--- config.mk ---
export PLATFORM = asap7
export DESIGN_NAME = uart_transmitter
export DESIGN_NICKNAME = d
export VERILOG_FILES = /design/src/rtl/uart_pkg.sv /design/src/rtl/uart_transmitter_serializer.sv /design/src/rtl/uart_transmitter.sv
export SDC_FILE = /design/constraint.sdc
export NUM_CORES = 1
export LEC_CHECK = 0
export ABC_AREA = 1
export BUFFER_PORTS_ARGS = -buffer_cell BUFx4_ASAP7_75t_R
export CAP_MARGIN = 20
export CORE_MARGIN = 1
export CORE_UTILIZATION = 52
export CORNER = TC
export DETAILED_ROUTE_END_ITERATION = 12
export HOLD_SLACK_MARGIN = 10.0
export PLACE_DENSITY = 0.74
export SYNTH_ARGS = -nofsm -noshare
export SYNTH_HDL_FRONTEND = slang
export SYNTH_HIERARCHICAL = 1
export SYNTH_MINIMUM_KEEP_SIZE = 0
export SYNTH_SLANG_ARGS = --single-unit
export TNS_END_PERCENT = 20
--- constraint.sdc ---
# times in ps, capacitances in fF
create_clock -name i_clk -period 215 [get_ports i_clk]
set_clock_uncertainty 5 [all_clocks]
set_input_delay 43 -clock i_clk [delete_from_list [all_inputs] [get_ports i_clk]]
set_output_delay 43 -clock i_clk [all_outputs]
set_load 1 [all_outputs]
--- src/rtl/uart_pkg.sv ---
// Shared UART definitions: TX/RX state encoding and parity selection constants.
// Imported by both the transmitter and the receiver.
package uart_pkg;

    localparam int STATE_W = 3;

    typedef enum logic [STATE_W-1:0] {
        ST_IDLE   = 3'd0,
        ST_START  = 3'd1,
        ST_DATA   = 3'd2,
        ST_PARITY = 3'd3,
        ST_STOP   = 3'd4
    } tx_state_t;

    localparam logic PARITY_EVEN = 1'b0;
    localparam logic PARITY_ODD  = 1'b1;

endpackage

--- src/rtl/uart_transmitter_serializer.sv ---
// Shift register and bit index for the UART transmitter.
// The data word goes out LSB first; last_bit flags the final data bit.
module uart_transmitter_serializer #(
    parameter int DATA_WIDTH = 8
) (
    input  logic                  i_clk,
    input  logic                  i_reset,
    input  logic                  i_load,
    input  logic                  i_shift,
    input  logic [DATA_WIDTH-1:0] i_data,
    output logic                  o_bit,
    output logic                  o_last_bit
);

    localparam int IDX_W = $clog2(DATA_WIDTH);

    logic [DATA_WIDTH-1:0] r_shift;
    logic [IDX_W-1:0]      r_index;

    // The index saturates on the last bit so it never wraps back to zero.
    always_ff @(posedge i_clk) begin
        if (i_reset) begin
            r_shift <= '0;
            r_index <= '0;
        end else if (i_load) begin
            r_shift <= i_data;
            r_index <= '0;
        end else if (i_shift) begin
            r_shift <= {1'b0, r_shift[DATA_WIDTH-1:1]};
            if (!o_last_bit) begin
                r_index <= r_index + 1'b1;
            end
        end
    end

    assign o_bit      = r_shift[0];
    assign o_last_bit = (r_index == IDX_W'(DATA_WIDTH - 1));

endmodule

--- src/rtl/uart_transmitter.sv ---
// UART transmitter: start bit, DATA_WIDTH data bits LSB first, optional parity, one stop bit.
// One bit per clock; the line and busy outputs are registered copies of the decoded state.
module uart_transmitter
    import uart_pkg::*;
#(
    parameter int DATA_WIDTH = 8
) (
    input  logic                  i_clk,
    input  logic                  i_reset,
    input  logic [DATA_WIDTH-1:0] i_parallel_data,
    input  logic                  i_data_valid,
    input  logic                  i_parity_enable,
    input  logic                  i_parity_type,
    output logic                  o_serial_data,
    output logic                  o_busy
);

    tx_state_t r_state;
    tx_state_t w_next_state;

    logic w_load;
    logic w_shift;
    logic w_bit;
    logic w_last_bit;
    logic w_line;
    logic w_busy;
    logic r_parity_enable;
    logic r_parity_bit;

    uart_transmitter_serializer #(
        .DATA_WIDTH (DATA_WIDTH)
    ) u_serializer (
        .i_clk      (i_clk),
        .i_reset    (i_reset),
        .i_load     (w_load),
        .i_shift    (w_shift),
        .i_data     (i_parallel_data),
        .o_bit      (w_bit),
        .o_last_bit (w_last_bit)
    );

    // Parity is resolved at acceptance since the shift register consumes the word.
    always_ff @(posedge i_clk) begin
        if (i_reset) begin
            r_state         <= ST_IDLE;
            o_serial_data   <= 1'b1;
            o_busy          <= 1'b0;
            r_parity_enable <= 1'b0;
            r_parity_bit    <= 1'b0;
        end else begin
            r_state       <= w_next_state;
            o_serial_data <= w_line;
            o_busy        <= w_busy;
            if (w_load) begin
                r_parity_enable <= i_parity_enable;
                r_parity_bit    <= (^i_parallel_data) ^ (i_parity_type == PARITY_ODD);
            end
        end
    end

    always_comb begin
        w_next_state = ST_IDLE;
        w_load       = 1'b0;
        w_shift      = 1'b0;
        w_line       = 1'b1;
        w_busy       = 1'b0;
        case (r_state)
            ST_IDLE: begin
                if (i_data_valid) begin
                    w_next_state = ST_START;
                    w_load       = 1'b1;
                end
            end
            ST_START: begin
                w_line       = 1'b0;
                w_busy       = 1'b1;
                w_next_state = ST_DATA;
            end
            ST_DATA: begin
                w_line       = w_bit;
                w_busy       = 1'b1;
                w_shift      = 1'b1;
                w_next_state = ST_DATA;
                if (w_last_bit) begin
                    w_next_state = r_parity_enable ? ST_PARITY : ST_STOP;
                end
            end
            ST_PARITY: begin
                w_line       = r_parity_bit;
                w_busy       = 1'b1;
                w_next_state = ST_STOP;
            end
            ST_STOP: begin
                w_line = 1'b1;
                w_busy = 1'b1;
                if (i_data_valid) begin
                    w_next_state = ST_START;
                    w_load       = 1'b1;
                end
            end
            default: begin
                w_next_state = ST_IDLE;
            end
        endcase
    end

endmodule

==> impl_metrics.json <==
{
  "syn_nets": 147,
  "synth_compound_area_frac": 0.2172,
  "start_util": 0.5408,
  "grt_use_total": 0.05478,
  "path_cells": "AND3x2 -> BUFx10 -> INVx1 -> OAI21x1 -> NAND2x1 -> AOI21x1",
  "hpwl_um": 196,
  "wl_m3_um": 122,
  "yosys.area_share.simple": 0.2828,
  "min_period_over_period": 0.9684,
  "setup_ws_ps": 6.796,
  "arrival_ps": 235,
  "slew_headroom": 0.8816,
  "cts_tree": "built",
  "yosys_register_bits": 18,
  "timing.critical_path.buf_inv": 2,
  "post_cts_resized": 0,
  "grt_pass1_wl_um": 417,
  "seq_area_frac_synth": 0.3232,
  "ant_nets": 0,
  "place_ws_ps": 0.6058,
  "cts_sinks": 18,
  "setup_viol": 0,
  "drive_gt1_frac": 0.3247,
  "via_per_inst": 5.412,
  "post-route-drc-count": 0,
  "ys_warn_count": 33,
  "status": "complete, no violations",
  "layout.nets": 169,
  "syn_area_um2": 16.24,
  "drt_wl_total_um": 233,
  "h-tree-depth": 1,
  "max_freq_ghz": 4.803,
  "min_period_ps": 208.2,
  "cts_setup_buffers": 0,
  "die_h_um": 7.588,
  "slew_violations": 0,
  "startpoint_type": "flop",
  "slowest_delay_ps": 63,
  "yosys.area_share.adder": 0,
  "peakVddDrop_mv": 6.706,
  "finalHoldViolCount": 0,
  "area_growth_pct": 18.31,
  "port_buffers": 14,
  "clock-root-buffer": "BUFx2",
  "drtIter0Drc": 12,
  "crit_fanout": 25,
  "synth_comb_area_leader": "simple AND/OR/NAND/NOR gates",
  "rsz0062_at_grt": "false",
  "fin_tns_setup_ps": 0,
  "yosys-top-cells-area": "DFFHQNx1 32%, NOR2x1 8.6%, AOI21x1 7.9%",
  "grt_max_degree": 26,
  "synthCells": 134,
  "cp-end-kind": "flop",
  "cp.required_ps": 242,
  "min_path_type": "input port to flop",
  "insertion_delay_ps": 45,
  "ctsHoldBuffers": 0,
  "cap_violations": 0,
  "numCtsBuffers": 3,
  "gp_congestion": 0.4690,
  "rows": 20,
  "clkTransAtPathRegs_ps": 31,
  "wl_m4_um": 15,
  "clk_path_buf_depth": 2,
  "drt_pre_antenna_iters": 2,
  "antenna_cells": 0,
  "worstMarginPinSlew_ps": 37.90,
  "worstSetupPathType": "flop to flop",
  "p_leak_uw": 0.01596,
  "vias": 1050,
  "synth_top_area_frac": 0.3232,
  "crit_family": "flip-flops",
  "grt-ovfl-total": 0,
  "synth_top_area_cell": "DFFHQNx1",
  "die_x_um": 7.588,
  "power.density_mw_per_mm2": 11860,
  "ioPinCount": 15,
  "post_drt_wl_per_cell_um": 1.201,
  "synth_cell_types": 25,
  "coreArea_um2": 30.03,
  "syn_area_per_cell_um2": 0.1212,
  "grt_pass1_vias": 1054,
  "drt-m2-wl_um": 86,
  "dieArea_um2": 57.58,
  "slowest_stage": "DFFHQNx1",
  "yosys.area_share.xor_xnor": 0.06194
}
==> through the flow <==
| stage | instance area [um^2] | total power [uW] | cells | hold slack (ps) | utilization |
|---|---|---|---|---|---|
| 3_3_place_gp | 18.92 | 186.4 | 191 | 47.48 | 0.6301 |
| 4_1_cts | 19.14 | 228.5 | 194 | 14.76 | 0.6374 |
| 2_1_floorplan | 16.24 | 173.0 | 134 | 44.35 | - |
| 5_1_grt | 19.22 | 234.9 | 194 | 14.26 | 0.6398 |
| 6_report | 19.22 | 227.9 | 194 | 16.15 | 0.6398 |
| 3_5_place_dp | 18.92 | 187.4 | 191 | 48.78 | 0.6301 |
==> final cells by class <==
cell class | instances | area [um^2]
timing repair buffer | 22 | 2.245
tap | 40 | 1.166
sequential | 18 | 5.249
inverter | 25 | 1.196
fill | 171 | 10.82
multi-input combinational | 86 | 9.142
clock buffer | 3 | 0.2187
==> registers in the layout, indices dropped and copies added (netlist names) <==
signal,cells
r_parity_bit,1
o_serial_data,1
r_state,3
r_parity_enable,1
o_busy,1
u_serializer/r_index,3
u_serializer/r_shift,8
==> synth_stat cells, drive strengths merged <==
cell type,count
XOR2,4
NAND2,7
BUF,5
DFFHQN,18
AO21,1
OA21,6
INV,25
XNOR2,2
AND2,9
AOI21,11
OA211,1
NOR2,18
OR5,1
OAI21,11
AOI22,1
AND3,6
OR3,6
NAND3,2
==> cells by family (layout without fill, tap and decap cells) <==
logic type / Yosys count / count (layout)
AND/OR/NAND/NOR: 49 / 49
buffers and inverters: 30 / 50
XOR/XNOR: 6 / 6
AO/OA/AOI/OAI: 31 / 31
flip-flops: 18 / 18
==> power breakdown <==
| part | total, uW | internal (uW) | switching (uW) |
|---|---|---|---|
| combinational | 72.1 | 34.3 | 37.8 |
| clock | 44.4 | 14.6 | 29.7 |
| sequential | 112 | 108 | 3.87 |
| total | 228 | 157 | 71.4 |
==> path summary, 6_finish.rpt <==
check,from,end,slack [ps],cells past startpoint
worst min register to register,u_serializer/r_index[2]$_SDFFE_PP0P_,u_serializer/r_index[2]$_SDFFE_PP0P_,47,1
worst max-delay path,r_state[1]$_SDFF_PP0_,u_serializer/r_shift[1]$_SDFFE_PP0P_,7,6
worst min-delay path,i_reset,u_serializer/r_shift[2]$_SDFFE_PP0P_,16,2
worst max register to register,r_state[1]$_SDFF_PP0_,u_serializer/r_shift[1]$_SDFFE_PP0P_,7,6
==> layout by cell type (no fill, tap or decap), types with 2 or more instances in the layout <==
cell type and n:
AND3x1 4, INVx1 23, BUFx2 3, AND3x2 2, OA21x2 6, OAI21x1 11
AND2x2 9, NOR2x1 16, BUFx4 14, OR3x1 6, NAND3x1 2, NAND2x1 7
AOI21x1 11, XOR2x1 2, NOR2x2 2, XOR2x2 2, BUFx3 7, DFFHQNx1 18
==> routing by layer <==
| layer | global-route usage | up-vias | share of wire |
|---|---|---|---|
| M7 | 0 | - | 0 |
| M6 | 0 | 0 | 0 |
| M5 | 0.02329 | 0 | 0.039 |
| M4 | 0.02138 | 10 | 0.064 |
| M3 | 0.1167 | 35 | 0.52 |
| M2 | 0.1060 | 547 | 0.37 |
| M1 | - | 458 | - |
No activity file was read; power rests on OpenSTA's default activity.
